`config.mk`:
```
export PLATFORM = ihp-sg13g2
export DESIGN_NAME = control_unit
export DESIGN_NICKNAME = d
export VERILOG_FILES = /design/src/rtl/control_unit_pkg.sv /design/src/rtl/control_unit_seq_counter.sv /design/src/rtl/control_unit.sv
export SDC_FILE = /design/constraint.sdc
export NUM_CORES = 1
export LEC_CHECK = 0
export BUFFER_PORTS_ARGS = -buffer_cell sg13g2_buf_2
export CAP_MARGIN = 15
export CORE_UTILIZATION = 30
export CTS_BUF_LIST = sg13g2_buf_4
export DETAILED_ROUTE_END_ITERATION = 6
export HOLD_SLACK_MARGIN = 0.1
export PLACE_DENSITY = 0.62
export SLEW_MARGIN = 40
export SYNTH_ARGS = -nofsm -noshare
export SYNTH_HDL_FRONTEND = slang
export SYNTH_SLANG_ARGS = --single-unit
```
`constraint.sdc`:
```
create_clock -name clk -period 1.6 [get_ports clk]
set_input_delay 0.08 -clock clk [delete_from_list [all_inputs] [get_ports clk]]
set_output_delay 0.08 -clock clk [all_outputs]
set_load 0.02 [all_outputs]
```
`src/rtl/control_unit_pkg.sv`:
```
// Shared encodings for the basic-computer control unit: bus sources, ALU ops,
// opcodes, sequence steps and register-reference bit positions.
package control_unit_pkg;

  localparam logic [2:0] BUS_NONE = 3'd0;
  localparam logic [2:0] BUS_AR   = 3'd1;
  localparam logic [2:0] BUS_PC   = 3'd2;
  localparam logic [2:0] BUS_DR   = 3'd3;
  localparam logic [2:0] BUS_AC   = 3'd4;
  localparam logic [2:0] BUS_IR   = 3'd5;
  localparam logic [2:0] BUS_TR   = 3'd6;
  localparam logic [2:0] BUS_MEM  = 3'd7;

  localparam logic [2:0] ALU_AND     = 3'd0;
  localparam logic [2:0] ALU_ADD     = 3'd1;
  localparam logic [2:0] ALU_PASS_DR = 3'd2;
  localparam logic [2:0] ALU_CMA     = 3'd3;
  localparam logic [2:0] ALU_CIR     = 3'd4;
  localparam logic [2:0] ALU_CIL     = 3'd5;
  localparam logic [2:0] ALU_INC     = 3'd6;

  localparam logic [2:0] D0 = 3'd0;
  localparam logic [2:0] D1 = 3'd1;
  localparam logic [2:0] D2 = 3'd2;
  localparam logic [2:0] D3 = 3'd3;
  localparam logic [2:0] D4 = 3'd4;
  localparam logic [2:0] D5 = 3'd5;
  localparam logic [2:0] D6 = 3'd6;
  localparam logic [2:0] D7 = 3'd7;

  localparam int RR_CLA = 11;
  localparam int RR_CLE = 10;
  localparam int RR_CMA = 9;
  localparam int RR_CME = 8;
  localparam int RR_CIR = 7;
  localparam int RR_CIL = 6;
  localparam int RR_INC = 5;
  localparam int RR_SPA = 4;
  localparam int RR_SNA = 3;
  localparam int RR_SZA = 2;
  localparam int RR_SZE = 1;
  localparam int RR_HLT = 0;

  typedef enum logic [2:0] {
    T0 = 3'd0, T1 = 3'd1, T2 = 3'd2, T3 = 3'd3,
    T4 = 3'd4, T5 = 3'd5, T6 = 3'd6
  } step_e;

endpackage

```
`src/rtl/control_unit_seq_counter.sv`:
```
// Instruction step counter: synchronous reset/clear, increment saturating at T6,
// otherwise hold.
module seq_counter (
  input  logic       clk,
  input  logic       reset,
  input  logic       i_clr,
  input  logic       i_inc,
  output logic [2:0] o_t
);

  logic [2:0] r_t;

  always_ff @(posedge clk) begin
    if (reset || i_clr) begin
      r_t <= 3'd0;
    end else if (i_inc && (r_t != 3'd6)) begin
      r_t <= r_t + 3'd1;
    end
  end

  assign o_t = r_t;

endmodule

```
`src/rtl/control_unit.sv`:
```
// Hardwired control unit: decodes step, indirect flag, IR and AC/DR/E flags into
// combinational register/bus/memory strobes; holds in T0 once halted.
module control_unit
  import control_unit_pkg::*;
#(
  parameter int W  = 16,
  parameter int AW = 12
) (
  input  logic         clk,
  input  logic         reset,
  input  logic [W-1:0] IR,
  input  logic         AC_zero,
  input  logic         AC_msb,
  input  logic         DR_zero,
  input  logic         E,
  output logic [2:0]   bus_sel,
  output logic [2:0]   alu_sel,
  output logic         AR_write, AR_increment, AR_clear,
  output logic         PC_write, PC_increment, PC_clear,
  output logic         DR_write, DR_increment, DR_clear,
  output logic         AC_write, AC_increment, AC_clear,
  output logic         TR_write, TR_increment, TR_clear,
  output logic         IR_write,
  output logic         OUTR_write,
  output logic         mem_write,
  output logic         E_clear,
  output logic         E_comp,
  output logic         E_load,
  output logic         halted,
  output logic [2:0]   T
);

  logic          r_i;
  logic          r_s;
  logic [2:0]    w_sc;
  step_e         w_step;
  logic [2:0]    w_d;
  logic [AW-1:0] w_rr;
  logic          w_last;
  logic          w_set_s;
  logic          w_sc_clr;
  logic          w_sc_inc;

  assign w_step   = step_e'(w_sc);
  assign w_d      = IR[W-2:W-4];
  assign w_rr     = IR[AW-1:0];
  assign w_sc_clr = w_last && !r_s;
  assign w_sc_inc = !w_last && !r_s;
  assign T        = w_sc;

  seq_counter u_sc (
    .clk   (clk),
    .reset (reset),
    .i_clr (w_sc_clr),
    .i_inc (w_sc_inc),
    .o_t   (w_sc)
  );

  always_ff @(posedge clk) begin
    if (reset) begin
      r_i <= 1'b0;
      r_s <= 1'b0;
    end else begin
      if (!r_s && (w_step == T2)) r_i <= IR[W-1];
      if (w_set_s) r_s <= 1'b1;
    end
  end

  always_comb begin
    bus_sel = BUS_NONE;
    alu_sel = ALU_AND;
    {AR_write, AR_increment, AR_clear} = 3'b000;
    {PC_write, PC_increment, PC_clear} = 3'b000;
    {DR_write, DR_increment, DR_clear} = 3'b000;
    {AC_write, AC_increment, AC_clear} = 3'b000;
    {TR_write, TR_increment, TR_clear} = 3'b000;
    IR_write   = 1'b0;
    OUTR_write = 1'b0;
    mem_write  = 1'b0;
    E_clear    = 1'b0;
    E_comp     = 1'b0;
    E_load     = 1'b0;
    halted     = 1'b0;
    w_last     = 1'b0;
    w_set_s    = 1'b0;
    if (reset) begin
      PC_clear = 1'b1;
      AC_clear = 1'b1;
      E_clear  = 1'b1;
    end else if (r_s) begin
      halted = 1'b1;
    end else begin
      case (w_step)
        T0: begin bus_sel = BUS_PC;  AR_write = 1'b1; end
        T1: begin bus_sel = BUS_MEM; IR_write = 1'b1; PC_increment = 1'b1; end
        T2: begin bus_sel = BUS_IR;  AR_write = 1'b1; end
        T3: begin
          if (w_d == D7) begin
            w_last = 1'b1;
            // Register-reference: every set IR bit acts in this one cycle.
            if (!r_i) begin
              AC_clear = w_rr[RR_CLA];
              E_clear  = w_rr[RR_CLE];
              E_comp   = w_rr[RR_CME];
              AC_increment = w_rr[RR_INC];
              if (w_rr[RR_CMA]) begin AC_write = 1'b1; alu_sel = ALU_CMA; end
              if (w_rr[RR_CIR]) begin AC_write = 1'b1; alu_sel = ALU_CIR; E_load = 1'b1; end
              if (w_rr[RR_CIL]) begin AC_write = 1'b1; alu_sel = ALU_CIL; E_load = 1'b1; end
              PC_increment = (w_rr[RR_SPA] && !AC_msb && !AC_zero) ||
                             (w_rr[RR_SNA] && AC_msb) ||
                             (w_rr[RR_SZA] && AC_zero) ||
                             (w_rr[RR_SZE] && !E);
              w_set_s = w_rr[RR_HLT];
            end
          end else if (r_i) begin
            bus_sel  = BUS_MEM;
            AR_write = 1'b1;
          end
        end
        T4: begin
          case (w_d)
            D0, D1, D2, D6: begin bus_sel = BUS_MEM; DR_write = 1'b1; end
            D3: begin bus_sel = BUS_AC; mem_write = 1'b1; w_last = 1'b1; end
            D4: begin bus_sel = BUS_AR; PC_write  = 1'b1; w_last = 1'b1; end
            D5: begin bus_sel = BUS_PC; mem_write = 1'b1; AR_increment = 1'b1; end
            default: w_last = 1'b1;
          endcase
        end
        T5: begin
          case (w_d)
            D0: begin AC_write = 1'b1; alu_sel = ALU_AND; w_last = 1'b1; end
            D1: begin AC_write = 1'b1; alu_sel = ALU_ADD; E_load = 1'b1; w_last = 1'b1; end
            D2: begin AC_write = 1'b1; alu_sel = ALU_PASS_DR; w_last = 1'b1; end
            D5: begin bus_sel = BUS_AR; PC_write = 1'b1; w_last = 1'b1; end
            D6: DR_increment = 1'b1;
            default: w_last = 1'b1;
          endcase
        end
        T6: begin
          bus_sel      = BUS_DR;
          mem_write    = 1'b1;
          PC_increment = DR_zero;
          w_last       = 1'b1;
        end
        default: w_last = 1'b1;
      endcase
    end
  end

endmodule

```
==> Yosys cells after proc, flatten, opt, wreduce, memory -nomap -nowiden <==
Index checks and enable logic that the tools add are counted.
{ "op_classes": {"n_eq_ne": 14, "add_sub_neg": 1, "n_reduce_logical": 26, "n_mux": 100} }
{ "ops": {"columns": ["operator", "n"], "rows": [
  ["1-bit 2-to-1 mux", 78],
  ["3-bit 2-to-1 mux", 10],
  ["3-bit == test (second input constant)", 7],
  ["3-bit case mux with 7 select lines", 1],
  ["3-bit by 2-bit == test with 1-bit output (second input constant)", 4],
  ["3-bit case mux with 4 select lines", 1],
  ["1-bit case mux with 2 select lines", 5],
  ["1-bit logical AND", 9],
  ["3-bit by 1-bit == test with 1-bit output (second input constant)", 2],
  ["3-bit logical NOT", 2],
  ["3-bit case mux with 2 select lines", 1],
  ["3-bit OR reduction", 2],
  ["1-bit logical NOT", 5],
  ["5-bit OR reduction", 1],
  ["1-bit logical OR", 4],
  ["1-bit case mux with 4 select lines", 1],
  ["2-bit case mux with 2 select lines", 1],
  ["2-bit OR reduction", 2],
  ["4-bit OR reduction", 1],
  ["3-bit by 1-bit adder with 3-bit output (second input constant)", 1],
  ["3-bit != test (second input constant)", 1],
  ["1-bit case mux with 3 select lines", 1],
  ["2-bit 2-to-1 mux", 1]
]} }
{ "totals": {"in_bits": 22, "word_cells": 144, "regBits": 5, "output_inout_bits": 31} }

==> Depth between registers and ports, before layout <==
Gate-level depths: netlist of run 1.
{ "logic_depth": {"ltp_word": 11, "depth_mapped": 5, "ltp_nobuf": 4} }

==> Hierarchy <==
A second synthesis of run 1 with hierarchy kept.
{ "unflattened": {"hier_cells": 124, "hier_area_um2": 1406.0} }
{ "modules_own_cells": {"columns": ["mod", "cells_per_inst", "area_each_um2", "instances", "seq_area_each_um2"], "rows": [
  ["control_unit", 109, 1137.5, 1, 98.0],
  ["seq_counter", 15, 268.5, 1, 147.0]
]} }

==> Worst setup path after synthesis of run 1 <==
OpenSTA, ideal clock, no wires.
{ "synth_timing": {"path_type": "flip-flop to output port", "start": "register u_sc.r_t[2] (netlist: u_sc.o_t[2])", "end": "output bus_sel[0]", "t_required_ps": 1520, "path_buffers": 1, "slack_ps": 386, "path_stages_with_launch": 5, "t_arrival_ps": 1134, "path_cell_list": "dfrbpq_1 > buf_1 > inv_1 > nor4_1 > or3_1"} }
{ "synth_between": {"elab_chain_len": 4, "elab_cells_between_ends": 10, "classes_between": "6 x eq/ne; 3 x mux; 1 x reduce/logical"} }
{ "synth_rtl": {"columns": ["item", "line", "rtl"], "rows": [
  ["start, declared", "control_unit_seq_counter.sv:11", "logic [2:0] r_t;"],
  ["start signal, assigned", "control_unit_seq_counter.sv:17", "r_t <= r_t + 3'd1;"],
  ["3-bit == test (tied with other cells)", "control_unit.sv:93", "case (w_step)"],
  ["3-bit case mux with 7 select lines *", "control_unit.sv:93", null],
  ["3-bit 2-to-1 mux *", "control_unit.sv:90", "end else if (r_s) begin"],
  ["3-bit 2-to-1 mux *", "control_unit.sv:86", "if (reset) begin"],
  ["end, declared", "control_unit.sv:16", "output logic [2:0] bus_sel,"]
]} }
Every way passes the cells marked *; elsewhere a longest branch is shown, timed or not.

==> Worst setup path after layout of run 1 <==
{ "layout_timing": {"start": "input reset", "end": "output bus_sel[0]"} }
{ "layout_between": {"elab_chain_len": 1} }
{ "layout_rtl": {"columns": ["item", "line", "rtl"], "rows": [
  ["start, declared", "control_unit.sv:10", "input logic reset,"],
  ["3-bit 2-to-1 mux", "control_unit.sv:86", null]
]} }
Every way passes these cells.

==> results of run 1 <==
registers in the layout (all words and copies together), names as in the netlist:
name      flops
r_i           1
r_s           1
u_sc.o_t      3
layer usage:
metal,vias to the layer above,track usage [%]
Metal5,-,0
Metal4,0,0
Metal3,16,7.20
Metal2,415,14.1
Metal1,524,-
cells by family (layout without fill, tap and decap cells):
| family | count (synthesis) | in the layout |
|---|---|---|
| AND/OR/NAND/NOR | 64 | 64 |
| AO/OA/AOI/OAI | 29 | 29 |
| buffers and inverters | 22 | 67 |
| flip-flops | 5 | 5 |
| other | 2 | 11 |
| XOR/XNOR | 2 | 2 |
| multiplexers | 2 | 2 |
cells in the final DEF (no fill, tap or decap):
cell and count:
sg13g2_nor3_1 7, sg13g2_tiehi 5, sg13g2_nor2b_2 1, sg13g2_dlygate4sd3_1 1, sg13g2_dfrbpq_1 5, sg13g2_a21oi_1 15
sg13g2_a22oi_1 2, sg13g2_nor2b_1 8, sg13g2_nor4_2 1, sg13g2_and3_1 2, sg13g2_or2_1 3, sg13g2_or3_1 1
sg13g2_nand3_1 7, sg13g2_nor2_1 8, sg13g2_nand2b_1 8, sg13g2_tielo 6, sg13g2_and4_1 2, sg13g2_nand2_1 6
sg13g2_buf_4 3, sg13g2_buf_1 11, sg13g2_nand3b_1 4, sg13g2_inv_1 6, sg13g2_buf_2 46, sg13g2_xor2_1 2
sg13g2_and2_1 3, sg13g2_nand2_2 1, sg13g2_a21o_1 2, sg13g2_mux2_1 2, sg13g2_nor4_1 2, sg13g2_o21ai_1 10
how the worst max path moves through the flow:
stage | startpoint | endpoint | slack [ns] | depth (start not counted)
floorplan | u_sc.o_t[2]$_SDFFE_PP0P_ | bus_sel[0] | 0.39 | 4
global placement | u_sc.o_t[0]$_SDFFE_PP0P_ | alu_sel[1] | 0.51 | 6
detailed placement | u_sc.o_t[0]$_SDFFE_PP0P_ | alu_sel[1] | 0.44 | 6
CTS | reset | bus_sel[0] | 0.15 | 7
global route | reset | bus_sel[0] | 0.01 | 7
finish | reset | bus_sel[0] | 0.16 | 7
layout make-up:
| class | instances | area share [%] |
|---|---|---|
| Tie cell | 11 | 4.28 |
| Clock buffer | 3 | 2.33 |
| Sequential cell | 5 | 13.1 |
| Inverter | 5 | 1.46 |
| Timing Repair Buffer | 58 | 27.5 |
| Clock inverter | 1 | 0.292 |
| Multi-Input combinational cell | 97 | 51.0 |
per-stage QoR:
step / hold WS (ns) / area (um^2)
floorplan: 0.198 / 1500
global placement: 0.245 / 1800
detailed placement: 0.243 / 1800
CTS: 0.105 / 1870
global route: 0.113 / 1870
finish: 0.105 / 1870
worst register-to-register path: cells and delay by family, from the launching register on:
family | cells | stage delay [ns]
simple gates | 1 | 0.17
flops | 1 | 0.26
compound gates | 3 | 0.31
buf+inv | 1 | 0.20
power groups by stage:
stage	sequential (W)	clock, W	combinational, W
global placement	0.000191	0	0.000164
detailed placement	0.000191	0	0.000166
global route	0.000192	0.000114	0.000185
finish	0.000190	0.000106	0.000167
CTS	0.000190	0.000108	0.000168
floorplan	0.000193	0	0.000120
timing repair:
action                    CTS  global route
resized for setup           0             0
hold buffers                1             0
hold endpoints to repair    1             0
==> implementation parameters, run 1 <==
Parameter                              Value

Place
  Worst-case setup slack after placement ... between 0.4 and 0.5 ns
  Final HPWL DP ... roughly 3.4 mm
  Placer Congestion ... roughly 0.59
  Total placed cells including tap cells ... between 150 and 200
  Count of buffers from port buffering ... 46

Pwr
  VDD IR-drop max ... 3740 uV
  Power density relative to cell area ... ~250 nW/um^2
  Share of power burned in registers ... 41.1%
  Leakage ... roughly 160 nW
  Switching power summed over all nets ... ~0.00014 W
  Cell-internal power ... between 0.0003 and 0.0004 W
  Share of power burned in the clock network ... 22.9%
  Total design power ... about 0.00046 W
  Combinational group share of total power ... between 30 and 40%
  Sw frac ... between 30% and 40%

Critical path
  Setup slack on the worst flop-to-flop path ... approximately 0.53 ns
  Count of buffer and inverter cells on the critical path ... 3
  Critical path, cell by cell ... dlygate4sd3_1 -> buf_2 -> nor2_1 -> nand2b_1 -> nor4_1 -> or3_1 -> buf_2
  Critical register-to-register path endpoint ... u_sc.o_t[1]$_SDFFE_PP0P_
  Worst Setup Path Type ... input port to primary output
  Most common cell type on the critical path ... sg13g2_buf_2
  Critical path endpoint category ... primary output
  Delay of the slowest cell on the worst path ... approximately 0.36 ns
  Critical Path AT ... between 1 and 1.5 ns
  Worst Path Required ... about 1.5 ns
  Slowest cell on the critical path ... sg13g2_dlygate4sd3_1
  CP Max Fanout ... 6
  Reg2reg path depth ... 5
  Reg2reg start ... u_sc.o_t[0]$_SDFFE_PP0P_
  Cell family contributing the most delay on the critical path ... simple AND/OR/NAND/NOR gates
  Worst Setup Start Kind ... input port

STA
  Total count of max-transition violations in the final report ... 0
  Pins over their fanout limit ... 0
  Sum Neg Setup Slack ... 0 ns
  Shortest period the worst path allows ... 1.44 ns
  Post-route worst setup slack ... between 0.15 and 0.2 ns
  Worst-Margin Slew ... around 0.26 ns
  Fraction of the cycle the final worst path needs ... between 90% and 100%
  Setup repair after global routing missed its margin ... false
  Clk_skew ... approximately 0.0027 ns
  Achievable Freq ... between 600 and 700 MHz
  Hold Violations, Final ... 0
  # setup viols final ... 0
  Worst slew margin relative to its limit ... between 80% and 90%

Logic synthesis
  Post-synthesis cell area ... ~1400 um^2
  Multiplexer area fraction after synthesis ... 2.53%
  Flip-flop and latch count after synthesis ... 5
  Main flop type after synthesis ... sg13g2_dfrbpq_1
  Proportion of netlist area held by the largest area contributor ... between 10% and 20%
  Largest area contributor in the netlist ... sg13g2_dfrbpq_1
  Synthesized-area fraction occupied by and/or/nand/nor cells ... a little over two fifths
  Post-synthesis xor/xnor area fraction ... under 10%
  Largest cells by area after synthesis ... sg13g2_dfrbpq_1 (17%), sg13g2_a21oi_1 (9.5%), sg13g2_buf_8 (6.6%)
  Mean area per synthesized cell ... between 10 and 15 um^2
  Largest family of logic cells by synthesized area ... simple AND/OR/NAND/NOR gates
  Most common library cells after synthesis ... sg13g2_a21oi_1 (15), sg13g2_buf_1 (12), sg13g2_o21ai_1 (10)
  Count of warnings emitted by yosys ... 1
  Count leader, synth ... sg13g2_a21oi_1
  Count of different cell masters after synthesis ... 29
  Cells after Synth ... ~130
  Compound-Gate Fraction of Synth Area ... 19.1%
  Sequential share of the synthesized area ... 17.1%

Floorplanning
  Tap cell instance count ... 0
  Std-Cell Core Area ... ~4400 um^2
  Number of top-level pins ... 53
  Standard-cell row count ... 17
  Initial standard-cell utilization of the core ... 32.5%
  Die span in x ... about 100 um
  Die ar. ... ~11,000 um^2
  Die height ... 104 um

Cells and area
  Number of nets at the end of the flow ... 203
  Proportion of layout cells with a drive suffix above 1 ... between 20% and 30%
  Area taken by multi-input logic gates ... between 900 and 1000 um^2
  Sequential Area ... ~240 um^2
  Number of diodes ... 0
  Final cell count without fillers ... between 150 and 200
  Total of fill cells in the finished design ... a little over 300
  Final Util ... 42.3%
  Area growth from synthesis to layout ... 30.1%

GRT
  Tot GR Track Use ... ~5.1%
  Vias in the first global route ... 983
  First-pass GRT wire length ... ~6 mm
  Number of antenna violations at the first check in global routing ... 0
  Pin count of the biggest net entering global routing ... 9
  Total gr overflow ... 0

Run status
  Outcome ... finished, final reports clean

Detailed routing
  Drc violations ... 0
  Routed wire length ... 3.92 mm
  Antenna Violating Nets Remaining ... 0
  First-pass DRT Iterations ... 4
  Via total after detailed routing ... about 960
  Routed length on Metal4 ... between 80 and 90 um
  Initial DRC Count ... 81
  Wire length on Metal3 ... 1.68 mm
  Highest layer used for signal routing ... Metal4
  DR vias/cell ... 5.31
  Average wire per cell in the routed design ... around 22 um
  Sum of routed wire segments on Metal2 ... 2.16 mm

Clock network
  H-tree lvl count ... 1
  Number of buffers between clock root and the deepest sink ... 2
  Clock buffers created by TritonCTS ... 3
  Clock Latency Late Sink ... 0.16 ns
  Setup repair bufs after CTS ... 0
  Clock tree from TritonCTS ... done
  Worst-path clk slew ... 0.03 ns
  Count of clock tree sinks ... 5
  Root buf cell ... sg13g2_buf_4

Min path
  Worst min-delay path class ... input port to register
  Worst hold start ... IR[0]
  Worst Hold Depth ... 3
  Hold Path Sink ... r_s$_SDFFE_PP0P_

Flow run
  Total of max-cap violations ... 0
No activity file was read; power rests on OpenSTA's default activity.
==> run 2, diff against run 1 <==
ABC_AREA = 1   (was not set)
CORE_AREA = 18 18 81 84   (was not set)
CORE_UTILIZATION = not set   (was 30)
DIE_AREA = 0 0 99 102   (was not set)
PLACE_DENSITY = 0.7   (was 0.62)
RECOVER_POWER = 100   (was not set)
==> run 2 against run 1 <==
  * Cell count grew 7.8%
  * Critical path depth grew 1
  * Combinational power grew 56%
  * Synthesized cell count up 8.7%
  * Clock skew about the same
  * Total power increased by 28%
  * Synthesized area fell by 5.6%
  * Largest power group is now combinational logic
==> implementation parameters, run 2 <==
Parameter                              Value

Min path
  Hold Path Sink ... r_s$_SDFFE_PP0P_
  Worst Hold Depth ... 3
  Worst hold start ... IR[0]
  Worst min-delay path class ... input port to register

STA
  Pins over their fanout limit ... 0
  Sum Neg Setup Slack ... 0 ns
  Setup repair after global routing missed its margin ... false
  Hold Violations, Final ... 0
  Worst slew margin relative to its limit ... roughly 90%
  # setup viols final ... 0
  Shortest period the worst path allows ... between 1 and 1.5 ns
  Fraction of the cycle the final worst path needs ... 85.8%
  Achievable Freq ... 729 MHz
  Total count of max-transition violations in the final report ... 0
  Worst-Margin Slew ... 0.308 ns
  Clk_skew ... approximately 0.0029 ns

GRT
  Pin count of the biggest net entering global routing ... 9
  Vias in the first global route ... approximately 1,000
  Total gr overflow ... 0
  First-pass GRT wire length ... ~6.4 mm
  Number of antenna violations at the first check in global routing ... 0
  Tot GR Track Use ... 5.57%

Clock network
  Root buf cell ... sg13g2_buf_4
  Quantity of gates resized following cts ... 0
  Setup repair bufs after CTS ... 0
  Worst-path clk slew ... about 0.030 ns
  Clock Latency Late Sink ... approximately 0.16 ns
  Clock buffers created by TritonCTS ... 3
  Count of clock tree sinks ... 5
  Number of buffers between clock root and the deepest sink ... 2
  Clock tree from TritonCTS ... done
  H-tree lvl count ... 1

Detailed routing
  Drc violations ... 0
  Average wire per cell in the routed design ... slightly above 20 um
  Highest layer used for signal routing ... Metal4
  Via total after detailed routing ... about 1,000
  Sum of routed wire segments on Metal2 ... 2.52 mm
  Initial DRC Count ... 66
  Wire length on Metal3 ... between 1 and 1.5 mm
  First-pass DRT Iterations ... 4
  DR vias/cell ... 5.26
  Antenna Violating Nets Remaining ... 0
  Routed length on Metal4 ... about 43 um
  Routed wire length ... around 3.9 mm

Logic synthesis
  Cells after Synth ... ~140
  Count of warnings emitted by yosys ... 1
  Largest cells by area after synthesis ... sg13g2_dfrbpq_1 (18%), sg13g2_nand2_1 (10%), sg13g2_nor2_1 (9.1%)
  Most common library cells after synthesis ... sg13g2_inv_1 (19), sg13g2_nand2_1 (19), sg13g2_nor2_1 (17), sg13g2_nand3_1 (11), sg13g2_o21ai_1 (11)
  Flip-flop and latch count after synthesis ... 5
  Largest area contributor in the netlist ... sg13g2_dfrbpq_1
  Mean area per synthesized cell ... between 9 and 10 um^2
  Proportion of netlist area held by the largest area contributor ... a little under a fifth
  Sequential share of the synthesized area ... 18.1%
  Main flop type after synthesis ... sg13g2_dfrbpq_1
  Count of different cell masters after synthesis ... 26
  Post-synthesis cell area ... roughly 1400 um^2

Critical path
  Critical register-to-register path endpoint ... u_sc.o_t[2]$_SDFFE_PP0P_
  Worst Path Required ... around 1.5 ns
  Worst Setup Start Kind ... register
  Setup slack on the worst flop-to-flop path ... ~0.47 ns
  Critical path endpoint category ... primary output
  Reg2reg start ... u_sc.o_t[2]$_SDFFE_PP0P_
  Critical Path AT ... 1.29 ns
  Reg2reg path depth ... 7
  Worst Setup Path Type ... register to primary output
  CP Max Fanout ... 7

Cells and area
  Number of flip-flops under the largest register name ... 3
  Most common cell after layout, fill and taps aside ... sg13g2_buf_2
  Most frequent cells in the layout ... sg13g2_buf_2 (25), sg13g2_buf_1 (24), sg13g2_inv_1 (21)
  Total of fill cells in the finished design ... approximately 290
  Proportion of layout cells with a drive suffix above 1 ... between 20% and 30%
  Design Area, Final ... 1840 um^2
  Number of nets at the end of the flow ... ~220
  Area growth from synthesis to layout ... 35.7%
  Number of diodes ... 0

Run status
  Outcome ... finished, final reports clean

Floorplanning
  Die ar. ... roughly 10,000 um^2
  Number of top-level pins ... 53
  Die span in x ... between 90 and 100 um
  Std-Cell Core Area ... around 4000 um^2
  Standard-cell row count ... 17
  Initial standard-cell utilization of the core ... 33.8%
  Tap cell instance count ... 0
  Die height ... 102 um

Place
  Post-detailed-placement cell area ... about 1800 um^2
  Final HPWL DP ... between 3 and 4 mm
  Placer Congestion ... 0.452
  Count of buffers from port buffering ... 46

Pwr
  Leakage ... approximately 140 nW
  Power density relative to cell area ... around 320 nW/um^2
  VDD IR-drop max ... 2500 uV

Flow run
  Total of max-cap violations ... 0
[run 2: worst max-delay path by stage]
stage                                   from  cells after the start          to
finish              u_sc.o_t[1]$_SDFFE_PP0P_                      8  alu_sel[0]
CTS                 u_sc.o_t[1]$_SDFFE_PP0P_                      8  alu_sel[0]
global route        u_sc.o_t[0]$_SDFFE_PP0P_                      7  alu_sel[1]
global placement    u_sc.o_t[1]$_SDFFE_PP0P_                      8  alu_sel[0]
detailed placement  u_sc.o_t[1]$_SDFFE_PP0P_                      8  alu_sel[0]
floorplan           u_sc.o_t[0]$_SDFFE_PP0P_                      7      E_load
[run 2: through the flow]
step	hold WS, ns	instances	power [W]	util, %	worst slack (ns)
3_5_place_dp	0.255	188	0.000501	45.1	0.500
5_1_grt	0.134	194	0.000634	45.9	0.128
4_1_cts	0.122	194	0.000611	47.1	0.328
6_report	0.116	194	0.000593	45.9	0.228
2_1_floorplan	0.139	146	0.000401	-	0.513
3_3_place_gp	0.248	188	0.000496	45.1	0.527
[run 2: repair_timing]
| item | 4_1_cts | 5_1_grt |
|---|---|---|
| endpoints found under the setup margin | 0 | 0 |
| endpoints found under the hold margin | 2 | 0 |
| hold buffers | 2 | 0 |
[run 2: metal layers]
| layer | up-vias | global-route usage, % |
|---|---|---|
| Metal5 | - | 0 |
| Metal1 | 545 | - |
| Metal4 | 0 | 0 |
| Metal2 | 460 | 16.2 |
| Metal3 | 16 | 7.06 |
[run 2: critical path, stage by stage, from the launching register on]
cell	delay [ns]
sg13g2_dfrbpq_1	0.24
sg13g2_inv_1	0.13
sg13g2_nand2_2	0.09
sg13g2_nor2_1	0.11
sg13g2_inv_1	0.08
sg13g2_nor2_1	0.11
sg13g2_nand4_1	0.16
sg13g2_o21ai_1	0.07
sg13g2_buf_1	0.15
[run 2: cells by family after synthesis]
family                 after synthesis  synth area share (%)
AND/OR/NAND/NOR                     78                  50.6
other                                2                  1.07
flip-flops                           5                  18.1
AO/OA/AOI/OAI                       21                  14.3
XOR/XNOR                             1                  1.07
buffers and inverters               30                  14.9
[run 2: area by class of cell]
class | count | area, um^2 | area share (%)
Clock buffer | 3 | 43.5 | 2.37
Clock inverter | 1 | 5.44 | 0.296
Inverter | 23 | 145 | 7.89
Multi-Input combinational cell | 100 | 887 | 48.2
Sequential cell | 5 | 245 | 13.3
Tie cell | 11 | 79.8 | 4.34
Timing Repair Buffer | 51 | 434 | 23.6
[run 2: report_power, final]
part	switching, W	total (W)	internal, W
sequential	0.0000257	0.000226	0.000200
combinational	0.000163	0.000261	0.0000973
clock	0.0000358	0.000106	0.0000701
